## src/rtl/counter_bus_slave.sv

```systemverilog
// counter_bus_slave: exposes nb encoder counters as byte registers on the AVR
// multiplexed address/data bus, with a coherent snapshot taken on byte-0 reads.
//
// Ports:
//   clk     system clock
//   rst     asynchronous active-low reset
//   ale     address latch enable; the address is taken on its falling edge
//   rd, wr  active-low read / write strobes
//   ad_in   bus value seen at the pad
//   ad_out  read data; ad_oe enables the pad driver (high only while reading)
//   count   live counters, counter k at [k*cwidth +: cwidth]
//   clear   one-clk clear request per counter
//
// Build option: define COUNTER_BUS_ERR_EN to add a saturating protocol error
// counter readable at address 0x10 and cleared by any write to that address.
module counter_bus_slave #(
    parameter int size   = 8,
    parameter int cwidth = 16,
    parameter int nb     = 4
) (
    input  logic                 clk,
    input  logic                 rst,
    input  logic                 ale,
    input  logic                 rd,
    input  logic                 wr,
    input  logic [size-1:0]      ad_in,
    output logic [size-1:0]      ad_out,
    output logic                 ad_oe,
    input  logic [nb*cwidth-1:0] count,
    output logic [nb-1:0]        clear
);
    typedef enum logic [1:0] {IDLE, SEL, READ, WRITE} state_t;

    state_t            state_q;
    logic [2:0]        ale_q;
    logic [1:0]        rd_q;
    logic [1:0]        wr_q;
    logic [7:0]        addr_q;
    logic [cwidth-1:0] shadow_q [nb];
    logic [size-1:0]   ad_out_q;
    logic              ad_oe_q;
    logic [nb-1:0]     clear_q;

    logic              ale_fall;
    logic              rd_s;
    logic              wr_s;
    logic [7:0]        a;
    logic              new_cnt;
    logic              new_err;
    logic              new_sel;
    logic              cur_cnt;
    logic [cwidth-1:0] live;
    logic [cwidth-1:0] shad;
    logic [cwidth-1:0] rd_word;
    logic [size-1:0]   new_byte;

    // ale_q[1] is the synchronised level, ale_q[2] its previous value
    assign ale_fall = ale_q[2] & ~ale_q[1];
    assign rd_s     = rd_q[1];
    assign wr_s     = wr_q[1];
    assign a        = ad_in[7:0];
    assign new_cnt  = a[7:4] == 4'd0 && int'(a[3:2]) < nb;
    assign cur_cnt  = addr_q[7:4] == 4'd0 && int'(addr_q[3:2]) < nb;
    assign new_sel  = new_cnt | new_err;

    always_comb begin
        live = '0;
        shad = '0;
        for (int i = 0; i < nb; i++)
            if (int'(a[3:2]) == i) begin
                live = count[i*cwidth +: cwidth];
                shad = shadow_q[i];
            end
    end

    // Byte 0 comes from the value being captured; bytes past the counter width shift out to zero
    assign rd_word = (a[1:0] == 2'd0 ? live : shad) >> (int'(a[1:0]) * size);

`ifdef COUNTER_BUS_ERR_EN
    logic [7:0] err_q;
    logic       cur_err;

    assign new_err  = a == 8'h10;
    assign cur_err  = addr_q == 8'h10;
    assign new_byte = new_err ? size'(err_q) : new_cnt ? rd_word[size-1:0] : '0;

    always_ff @(posedge clk or negedge rst) begin
        if (!rst)
            err_q <= '0;
        else if (!ale_fall && state_q == WRITE && wr_s && cur_err)
            err_q <= '0;
        else if (err_q != 8'hFF && ((ale_fall && (state_q == READ || state_q == WRITE)) ||
                 (!ale_fall && state_q == SEL && !rd_s && !wr_s)))
            err_q <= err_q + 8'd1;
    end
`else
    assign new_err  = 1'b0;
    assign new_byte = new_cnt ? rd_word[size-1:0] : '0;
`endif

    always_ff @(posedge clk or negedge rst) begin
        if (!rst) begin
            state_q  <= IDLE;
            ale_q    <= '1;
            rd_q     <= '1;
            wr_q     <= '1;
            addr_q   <= '0;
            ad_out_q <= '0;
            ad_oe_q  <= 1'b0;
            clear_q  <= '0;
            for (int i = 0; i < nb; i++)
                shadow_q[i] <= '0;
        end else begin
            ale_q   <= {ale_q[1:0], ale};
            rd_q    <= {rd_q[0], rd};
            wr_q    <= {wr_q[0], wr};
            clear_q <= '0;
            // An ALE fall aborts whatever access is in progress
            if (ale_fall) begin
                addr_q   <= a;
                ad_out_q <= new_byte;
                ad_oe_q  <= 1'b0;
                state_q  <= new_sel ? SEL : IDLE;
                for (int i = 0; i < nb; i++)
                    if (new_cnt && a[1:0] == 2'd0 && int'(a[3:2]) == i)
                        shadow_q[i] <= live;
            end else begin
                case (state_q)
                    SEL: begin
                        state_q <= !rd_s ? READ : !wr_s ? WRITE : SEL;
                        ad_oe_q <= !rd_s;
                    end
                    READ: if (rd_s) begin
                        state_q <= IDLE;
                        ad_oe_q <= 1'b0;
                    end
                    WRITE: if (wr_s) begin
                        state_q <= IDLE;
                        for (int i = 0; i < nb; i++)
                            clear_q[i] <= cur_cnt && addr_q[1:0] == 2'd0 && ad_in[0] &&
                                          int'(addr_q[3:2]) == i;
                    end
                    default: ;
                endcase
            end
        end
    end

    assign ad_out = ad_out_q;
    assign ad_oe  = ad_oe_q;
    assign clear  = clear_q;
endmodule

```

## config.mk

```make
export PLATFORM = ihp-sg13g2
export DESIGN_NAME = counter_bus_slave
export DESIGN_NICKNAME = d
export VERILOG_FILES = /design/src/rtl/counter_bus_slave.sv
export SDC_FILE = /design/constraint.sdc
export NUM_CORES = 1
export LEC_CHECK = 0
export ABC_AREA = 1
export BUFFER_PORTS_ARGS = -buffer_cell sg13g2_buf_2
export CAP_MARGIN = 20
export CELL_PAD_IN_SITES_DETAIL_PLACEMENT = 1
export CELL_PAD_IN_SITES_GLOBAL_PLACEMENT = 2
export CORE_MARGIN = 20
export CORE_UTILIZATION = 34
export CTS_BUF_LIST = sg13g2_buf_16
export CTS_CLUSTER_DIAMETER = 120
export DETAILED_ROUTE_END_ITERATION = 16
export HOLD_SLACK_MARGIN = 0.05
export PLACE_DENSITY = 0.92
export REMOVE_ABC_BUFFERS = 1
export SLEW_MARGIN = 25
export SYNTH_ARGS = -nofsm -noshare
export SYNTH_HDL_FRONTEND = slang
export SYNTH_SLANG_ARGS = --single-unit
```

## constraint.sdc

```tcl
create_clock -name clk -period 2.1 [get_ports clk]
set_input_delay 0.21 -clock clk [delete_from_list [all_inputs] [get_ports clk]]
set_output_delay 0.21 -clock clk [all_outputs]
set_load 0.02 [all_outputs]
```

==> metrics.md, run 1 <==
| Metric | Value |
|---|---|
| Outcome | complete, but fails checks |
| Failing checks | max-fanout violations |
| Leading area contributor after synthesis | dfrbpq_1 |
| # rows | 34 |
| Antenna violations before repair | 0 |
| Synthesized cell area | 0.00590 mm2 |
| Final design area excluding fillers | 0.00765 mm2 |
| Via count of the first global-routing pass | 3,475 |
| Metal3 wire len | 7.48 mm |
| Clk buf depth | 2 |
| Startpoint types | primary input |
| Synth Register Bits | 62 |
| RSZ-0062 raised after global routing | false |
| Via/cell ratio | 5.68 |
| Fill cells | 1,237 |
| Starting Density | 34.9% |
| Max stage delay cell, worst path | nand4_1 |
| Vias | 3,099 |
| Worst-path maximum fanout | 6 |
| Endpoint class of the critical path | flip-flop |
| # hold bufs at CTS | 0 |
| Max Freq | 0.807 GHz |
| Die ar. | 0.0295 mm2 |
| Num Clock Sinks | 62 |
| Cts bufs inserted | 17 |
| Worst Skew | 5.59 ps |
| IO Pins | 90 |
| Antenna fix cells | 0 |
| Avg WL per Cell | 28.5 um |
| YS warnings | 1 |
| DRT iter0 DRCs | 83 |
| Reg clk slew, reported paths | 20 ps |
| GRT Resource Usage Total | 7.39% |
| Final nets | 623 |
| Final Hold Vio Count | 0 |
| Largest net degree at the start of global routing | 17 |
| Overall Power | 0.00355 W |
| Power Density | 465 mW/mm2 |
| Routed wl Metal4 | 395 um |
| WS Path Type | in2reg |
| Final Hold Slack | 108 ps |
| Area after DPL | 0.00686 mm2 |
| Inserted tap cell count | 0 |
| Final setup violation count | 0 |
| Worst Hold Class | in2reg |
| Die width | 172 um |
| Max-fanout violation count | 1 |
| DR DRC count | 0 |
| Crit path DAT | 1330 ps |
| Max-Cap Viols | 0 |
| Total Neg Setup Slack | 0 ps |
| Top cells by area, synth | dfrbpq_1 (51%), nand2_1 (21%), nor2b_1 (5.8%), nor2_1 (3.9%), nand3_1 (3.5%) |
| Crit path top cell by count | nand2_1 |
| Synth top cells by count | nand2_1 (167), dfrbpq_1 (62), nor2b_1 (38) |
| Share of layout cells above drive strength 1 | 22.7% |
| Post-CTS setup buffer count | 0 |
| CTS root buffer | buf_16 |
| Ys flop type | dfrbpq_1 |
| Seq/Total Area, Yosys | 51.5% |
| Tightest Pin Transition | 394 ps |
| Max Slew Vio Count | 0 |
| Yosys cell types | 23 |
| Worst vdd ir | 8.52 mV |
| H-tree depth | 4 |
| Remaining Overflow, GRT | 0 |
| Layout area overhead | 29.6% |
| Core box area | 0.0169 mm2 |
| Post-DP HPWL | 12.2 mm |
| Minimum clock period after layout | 1240 ps |
| CP max stage delay | 350 ps |
| Area share of the largest cell type after synthesis | 51.5% |
| Top-count cell post-synth | nand2_1 |
| Slew HR | 84.3% |
| Wl on Metal2 | 7.69 mm |
| Synth Instances | 414 |
| IO buf count | 89 |
| Syn Area/Cell | 14.2 um2 |
| Leakage | 568 nW |
| Total Wirelength | 15.6 mm |
| CTS tree | built |
| Pre-antenna DRT Iters | 4 |
| Worst path required time | 2190 ps |
| Final ANT Viol Nets | 0 |
| Post_cts resized | 0 |
| Die Ht | 172 um |
| First-pass GRT wire length | 23.8 mm |
| Crit path cell chain | buf_2 -> inv_1 -> nand4_1 -> nor3_2 -> buf_1 -> nand2_1 -> nand2_1 |
| Tcrit/Tclk final | 59.0% |
| Routability Congestion | 0.547 |
| Clk Latency, worst-skew pair | 210 ps |
## worst max-delay path: cells and delay by family
| family | cells | cell delay, ps |
|---|---|---|
| buffers and inverters | 3 | 350 |
| AND/OR/NAND/NOR | 4 | 770 |
## area by class of cell
class | count | area [um2] | area share [%]
Inverter | 27 | 171 | 2.23
Clock inverter | 2 | 10.9 | 0.142
Timing Repair Buffer | 122 | 1050 | 13.7
Sequential cell | 62 | 3040 | 39.7
Multi-Input combinational cell | 316 | 2610 | 34.1
Clock buffer | 17 | 771 | 10.1
## power by group
part           switching (W)  internal, W
Sequential         0.0000208      0.00168
Combinational       0.000154     0.000105
Clock               0.000424      0.00117
## registers in the layout (all words and copies together), names as in the netlist
register	flops
state_q	2
rd_q	2
addr_q	8
ad_oe	1
ad_out	8
shadow_q	32
clear	4
wr_q	2
ale_q	3
## kinds of logic after synthesis
group / Yosys count / share of synthesized area (%)
muxes: 2 / 0.646
buffers and inverters: 36 / 4.31
AOI/OAI and AO/OA: 31 / 5.25
and+or+nand+nor: 283 / 38.3
DFF: 62 / 51.5
## path summary, 6_finish.rpt
check / end / slack, ps / start / depth (start not counted)
setup / recovery: shadow_q[13] / 860 / ad_in[1] / 7
hold / removal: wr_q[0] / 110 / wr / 2
setup reg to reg: shadow_q[13] / 960 / ale_q[1] / 7
hold reg to reg: rd_q[1] / 190 / rd_q[0] / 0
max in group asynchronous: shadow_q[27] / 1190 / rst / 4
min in group asynchronous: ad_out[6] / 210 / rst / 1
## routing by layer
metal | vias to the layer above | track usage, % | part of all wire, %
Metal5 | - | 0 | 0
Metal4 | 0 | 0.0313 | 2.5
Metal3 | 48 | 12.4 | 48
Metal2 | 1417 | 17.7 | 49
Metal1 | 1634 | - | -
## per-stage QoR
stage / util [%] / setup WS [ps] / instances
after floorplan: - / 1010 / 405
after global placement: 40.6 / 647 / 527
after detailed placement: 40.6 / 602 / 527
after CTS: 45.2 / 820 / 546
after global routing: 45.2 / 686 / 546
final: 45.2 / 861 / 546
## cell usage in the layout, fill, tap and decap left out, types with 7 or more instances in the layout
cell	instances
a21oi_1	10
a22oi_1	16
buf_1	32
buf_16	17
buf_2	90
dfrbpq_1	62
inv_1	24
nand2_1	167
nand3_1	23
nor2_1	32
nor2b_1	38
nor3_1	7
Power figures use the tool's default switching activity.
==> inputs of run 2 (changes only) <==
Settings changed: CORE_UTILIZATION 34 to 29, PLACE_DENSITY 0.92 to 0.84.
Clock period 2.1 ns to 1 ns, I/O delays scaled along.
==> run 2 against run 1 <==
Compared with the run above:
- the run still ends with max-fanout violations unresolved
- flip-flop and latch count stayed put
- count of clock-buffer cells in the layout stayed put
- global-route usage is 0.60 points lower
- critical endpoint is now shadow_q[40]
- die area is 13% higher
- largest cell class unchanged
==> metrics.md, run 2 (synthesis results as in run 1) <==
| Metric | Value |
|---|---|
| Reg2reg setup slack | 20 ps (-940 ps) |
| Max stage delay cell, worst path | dfrbpq_2 |
| Startpoint types | flip-flop |
| Core box area | 0.0199 mm2 (+18%) |
| Final design area excluding fillers | 0.00837 mm2 (+9.5%) |
| Largest Register | shadow_q |
| Area after DPL | 0.00727 mm2 (+5.9%) |
| Cts bufs inserted | 17 (unchanged) |
| Crit path cell chain | inv_2 -> nor2_2 -> nand2_2 -> nor3_2 -> buf_8 -> nand2_1 -> nand2_1 |
| Via/cell ratio | 5.56 (-2.0%) |
| WHS Path Cells | 3 (+1) |
| IO Pins | 90 (unchanged) |
| Die Ht | 183 um (+6.4%) |
| Final setup violation count | 0 (unchanged) |
| IO buf count | 89 (unchanged) |
| CP max stage delay | 180 ps (-170 ps) |
| Endpoint class of the critical path | flip-flop |
| Max FFs per register | 32 (unchanged) |
| Outcome | complete, but fails checks |
| Util after Layout | 42.1% (-3.1 points) |
| Metal3 wire len | 7.89 mm (+5.6%) |
| Leakage | 722 nW (+27%) |
| Clk buf depth | 2 (unchanged) |
| Inserted tap cell count | 0 (unchanged) |
| Failing checks | max-fanout violations |
| Final ANT Viol Nets | 0 (unchanged) |
| Reg clk slew, reported paths | 20 ps (about the same) |
| CTS root buffer | buf_16 |
| GRT Resource Usage Total | 6.79% (-0.60 points) |
| Max Slew Vio Count | 0 (unchanged) |
| Routability Congestion | 0.569 (+4.0%) |
| Via count of the first global-routing pass | 3,572 (+2.8%) |
| Starting Density | 29.7% (-5.2 points) |
| Overall Power | 0.00755 W (+110%) |
| Max-Cap Viols | 0 (unchanged) |
| Avg WL per Cell | 28.7 um (+0.73%) |
| Clk Latency, worst-skew pair | 210 ps (about the same) |
| Tcrit/Tclk final | 97.9% |
| RSZ-0062 raised after global routing | true |
| Cells on worst reg2reg path | 7 (unchanged) |
| Largest net degree at the start of global routing | 17 (unchanged) |
| Pre-antenna DRT Iters | 4 (unchanged) |
| Minimum clock period after layout | 979 ps |
| Total Neg Setup Slack | 0 ps (unchanged) |
| Share of layout cells above drive strength 1 | 34.9% (+12 points) |
| Total Wirelength | 16.5 mm (+5.7%) |
| Antenna fix cells | 0 (unchanged) |
| Worst path required time | 1090 ps (-1100 ps) |
| Worst-path maximum fanout | 8 (+2) |
| Antenna violations before repair | 0 (unchanged) |
| Commonest non-fill, non-tap cell in the layout | nand2_1 |
| Final nets | 650 (+4.3%) |
| Worst vdd ir | 16.3 mV (+91%) |
| Crit path DAT | 1070 ps (-260 ps) |
| WS Path Type | reg2reg |
| Tightest Pin Transition | 296 ps (-97.7 ps) |
| Num Clock Sinks | 62 (unchanged) |
| DRT iter0 DRCs | 110 (+33%) |
| Remaining Overflow, GRT | 0 (unchanged) |
| Max-fanout violation count | 1 (unchanged) |
| # rows | 37 (+8.8%) |
| First-pass GRT wire length | 25.2 mm (+5.6%) |
| Worst Hold Class | in2reg |
| Commonest non-fill, non-tap cells in the layout | nand2_1 (124), buf_2 (98), dfrbpq_1 (61), nand2_2 (45), nor2b_1 (38) |
| Die ar. | 0.0334 mm2 (+13%) |
| DR DRC count | 0 (unchanged) |
| H-tree depth | 4 (unchanged) |
| Vias | 3,186 (+2.8%) |
| Slew HR | 88.2% (+3.9 points) |
| Fill cells | 1,429 (+16%) |
| Routed wl Metal4 | 169 um (-57%) |
| Worst Skew | 5.28 ps (-0.311 ps) |
| Wl on Metal2 | 8.39 mm (+9.1%) |
| Final Hold Vio Count | 0 (unchanged) |
| Power Density | 902 mW/mm2 (+94%) |
| Post-DP HPWL | 13.0 mm (+6.7%) |
| Layout area overhead | 41.9% |
| Die width | 183 um (+6.4%) |
| Crit path top cell by count | nand2_1 |
| Max Freq | 1.02 GHz |
| CTS tree | built |
-- run 2: metal layers --
metal | vias to the layer above | track usage, % | part of all wire [%]
Metal3 | 34 | 11.7 | 48
Metal5 | - | 0 | 0
Metal1 | 1693 | - | -
Metal4 | 0 | 0.108 | 1.0
Metal2 | 1459 | 15.9 | 51
-- run 2: worst paths after layout --
path	endpoint	startpoint
min in group asynchronous	ad_out[2]	rst
setup / recovery	shadow_q[40]	ale_q[1]
setup reg to reg	shadow_q[40]	ale_q[1]
hold / removal	addr_q[7]	ad_in[7]
max in group asynchronous	shadow_q[47]	rst
hold reg to reg	ale_q[1]	ale_q[0]
-- run 2: report_power, final --
| group | switching (W) | internal (W) | total [W] |
|---|---|---|---|
| clock network | 0.000895 | 0.00245 | 0.00335 |
| logic | 0.000344 | 0.000285 | 0.000629 |
| registers | 0.0000472 | 0.00353 | 0.00358 |
| total | 0.00129 | 0.00627 | 0.00755 |
-- run 2: repair_timing --
item / 4_1_cts / 5_1_grt
setup buffers: 1 / 5
pin swaps: 2 / 17
gates resized for setup: 1 / 50
endpoints found under the hold margin: 3 / 0
setup endpoints to repair: 9 / 41
hold buffers: 3 / 0
-- run 2: stage by stage --
step / hold slack, ps / setup slack [ps] / instances
2_1_floorplan: 151 / -94.1 / 405
3_3_place_gp: 184 / 15.6 / 545
3_5_place_dp: 185 / -27.7 / 545
4_1_cts: 59.4 / -5.27 / 568
5_1_grt: 65.9 / -37.5 / 573
6_report: 80.9 / 21.5 / 573
-- run 2: layout make-up --
cell class / count / area [um2] / share of cell area, %
Multi-Input combinational cell: 316 / 2760 / 33.0
Inverter: 27 / 181 / 2.17
Clock buffer: 17 / 771 / 9.21
Timing Repair Buffer: 149 / 1600 / 19.2
Clock inverter: 2 / 10.9 / 0.130
Sequential cell: 62 / 3040 / 36.3
-- run 2: critical path, delay by kind of cell (launching register included) --
kind / cells / cell delay, ps
AND/OR/NAND/NOR: 5 / 500
buffers and inverters: 2 / 180
flip-flops: 1 / 180
==> inputs of run 3 (changes only) <==
Settings changed: CTS_BUF_LIST sg13g2_buf_16 to default.
==> run 3 against run 2 <==
Compared with the run above:
- the run still ends with max-fanout violations unresolved
- total power shrank 0.62%
- cell count grew 0.87%
- sequential power is essentially flat
- via count grew 0.38%
- utilization grew 0.15 points
- flip-flop and latch count is the same
- global-route usage is essentially flat
- critical path depth is the same
- worst setup slack lost 18 ps
- register-to-register slack lost 20 ps
- first-iteration DRC count grew 26%
- hold slack gained 0.59 ps
- largest cell class unchanged
- largest power group unchanged
- highest routed layer unchanged
==> metrics.md, run 3 (synthesis results as in run 1) <==
| Metric | Value |
|---|---|
| Outcome | complete, but fails checks |
| Failing checks | max-fanout violations |
| Leakage | 719 nW (-0.35%) |
| Clk Latency, worst-skew pair | 290 ps (+80 ps) |
| Slew HR | 88.3% (+0.16 points) |
| Area after DPL | 0.00727 mm2 (unchanged) |
| Tightest Pin Transition | 292 ps (-4.02 ps) |
| Max FFs per register | 32 (unchanged) |
| RSZ-0062 raised after global routing | true |
| Cells on worst reg2reg path | 7 (unchanged) |
| Endpoint class of the critical path | flip-flop |
| Worst Hold Class | in2async |
| Cts bufs inserted | 17 (unchanged) |
| RR Endpoint | shadow_q[40] |
| Reg clk slew, reported paths | 30 ps (about the same) |
| Final ANT Viol Nets | 0 (unchanged) |
| Largest net degree at the start of global routing | 17 (unchanged) |
| Max-fanout violation count | 1 (unchanged) |
| Antenna violations before repair | 0 (unchanged) |
| Worst r2r src | ale_q[1] |
| Die ar. | 0.0334 mm2 (unchanged) |
| Total Wirelength | 16.5 mm (+0.58%) |
| Reg2reg setup slack | 4 ps (-20 ps) |
| Final design area excluding fillers | 0.00840 mm2 (+0.35%) |
| Routability Congestion | 0.569 (unchanged) |
| Startpoint types | flip-flop |
| Layout area overhead | 42.4% |
| Commonest non-fill, non-tap cell in the layout | nand2_1 |
| Worst Path Buf+Inv | 2 (unchanged) |
| Inserted tap cell count | 0 (unchanged) |
| Commonest non-fill, non-tap cells in the layout | nand2_1 (133), buf_2 (98), dfrbpq_1 (62), nor2b_1 (38), nand2_2 (36) |
| WS Path Type | reg2reg |
| Final setup violation count | 0 (unchanged) |
| # rows | 37 (unchanged) |
| Antenna fix cells | 0 (unchanged) |
| Remaining Overflow, GRT | 0 (unchanged) |
| Clk buf depth | 2 (unchanged) |
| Final nets | 655 (+0.77%) |
| Core box area | 0.0199 mm2 (unchanged) |
| Share of layout cells above drive strength 1 | 32.9% (-2.0 points) |
| DR DRC count | 0 (unchanged) |
| IO Pins | 90 (unchanged) |
| Power Density | 894 mW/mm2 (-0.96%) |
| IO buf count | 89 (unchanged) |
| Crit path top cell by count | nand2_1 |
| Final Hold Slack | 81.5 ps (+0.592 ps) |
| Worst-path maximum fanout | 8 (unchanged) |
| DRT iter0 DRCs | 139 (+26%) |
| CP delay by family, top | simple AND/OR/NAND/NOR gates |
| Via count of the first global-routing pass | 3,588 (+0.45%) |
| Max Freq | 1.00 GHz (-1.8%) |
| Largest Register | shadow_q |
| CTS tree | built |
| CTS root buffer | buf_8 |
| Avg WL per Cell | 28.6 um (-0.29%) |
| Minimum clock period after layout | 996 ps (+18.0 ps) |
| Starting Density | 29.7% (unchanged) |
| GRT Resource Usage Total | 6.84% (+0.050 points) |
| Dpl ws | -27.7 ps (unchanged) |
| Max stage delay cell, worst path | dfrbpq_1 |
| Pre-antenna DRT Iters | 4 (unchanged) |
| Num Clock Sinks | 62 (unchanged) |
| Tcrit/Tclk final | 99.6% (+1.8 points) |
| Levels on crit path | 7 (unchanged) |
| First-pass GRT wire length | 25.3 mm (+0.46%) |
| Crit path cell chain | inv_2 -> nor2_2 -> nand2_2 -> nor3_2 -> buf_8 -> nand2_1 -> nand2_1 |
| Post-DP HPWL | 13.0 mm (unchanged) |
| Max Slew Vio Count | 0 (unchanged) |
| Worst path required time | 1170 ps (+80 ps) |
| Max-Cap Viols | 0 (unchanged) |
| Crit path DAT | 1170 ps (+100 ps) |
| H-tree depth | 4 (unchanged) |
| Via/cell ratio | 5.53 (-0.49%) |
| Worst setup margin | 3.52 ps (-18.0 ps) |
| Vias | 3,198 (+0.38%) |
| Final Hold Vio Count | 0 (unchanged) |
| Worst vdd ir | 13.4 mV (-18%) |
| Worst Skew | 5.85 ps (+0.567 ps) |
| CP max stage delay | 190 ps (about the same) |
| Die Ht | 183 um (unchanged) |
| Die width | 183 um (unchanged) |
==> run 3: layout make-up <==
type / count / area [um2]
sequential: 62 / 3040
timing repair buffer: 154 / 1690
multi-input combinational: 316 / 2730
clock inverter: 2 / 10.9
fill: 1428 / 11500
clock buffer: 17 / 749
inverter: 27 / 185
==> run 3: worst max-delay path by stage <==
stage,endpoint,slack [ps],startpoint
after floorplan,ad_out[0],-90,ale_q[1]
after global placement,ad_out[3],20,ale_q[1]
after detailed placement,ad_out[3],-30,ad_in[2]
after CTS,ad_out[4],-6,ale_q[1]
after global routing,shadow_q[28],-40,ale_q[1]
final,shadow_q[40],4,ale_q[1]
==> run 3: layer usage <==
| layer | track usage, % | up-vias | wire (um) |
|---|---|---|---|
| Metal1 | - | 1700 | - |
| Metal2 | 16.0 | 1479 | 8500 |
| Metal3 | 11.7 | 19 | 7860 |
| Metal4 | 0.108 | 0 | 188 |
| Metal5 | 0 | - | 0 |
==> run 3: worst register-to-register path, stage by stage, from the launching register on <==
cell and delay [ps]:
dfrbpq_1 190, inv_2 30, nor2_2 90, nand2_2 150
nor3_2 180, buf_8 150, nand2_1 50, nand2_1 40
==> run 3: timing repair <==
item	4_1_cts	5_1_grt
pin swaps	2	19
endpoints found under the setup margin	10	41
setup buffers	1	5
cloned	0	0
hold buffers	8	0
resized for setup	1	41
endpoints found under the hold margin	8	0
==> run 3: report_power, final <==
part	switching (W)	internal, W
combinational	0.000343	0.000295
sequential	0.0000468	0.00353
clock	0.000903	0.00239
==> run 3: metrics by stage <==
stage	instances	power (W)	setup TNS [ps]	util [%]
2_1_floorplan	405	0.00385	-3140	-
3_3_place_gp	545	0.00418	0	36.6
3_5_place_dp	545	0.00420	-49.8	36.6
4_1_cts	573	0.00753	-6.42	41.2
5_1_grt	578	0.00773	-840	42.3
6_report	578	0.00751	0	42.3
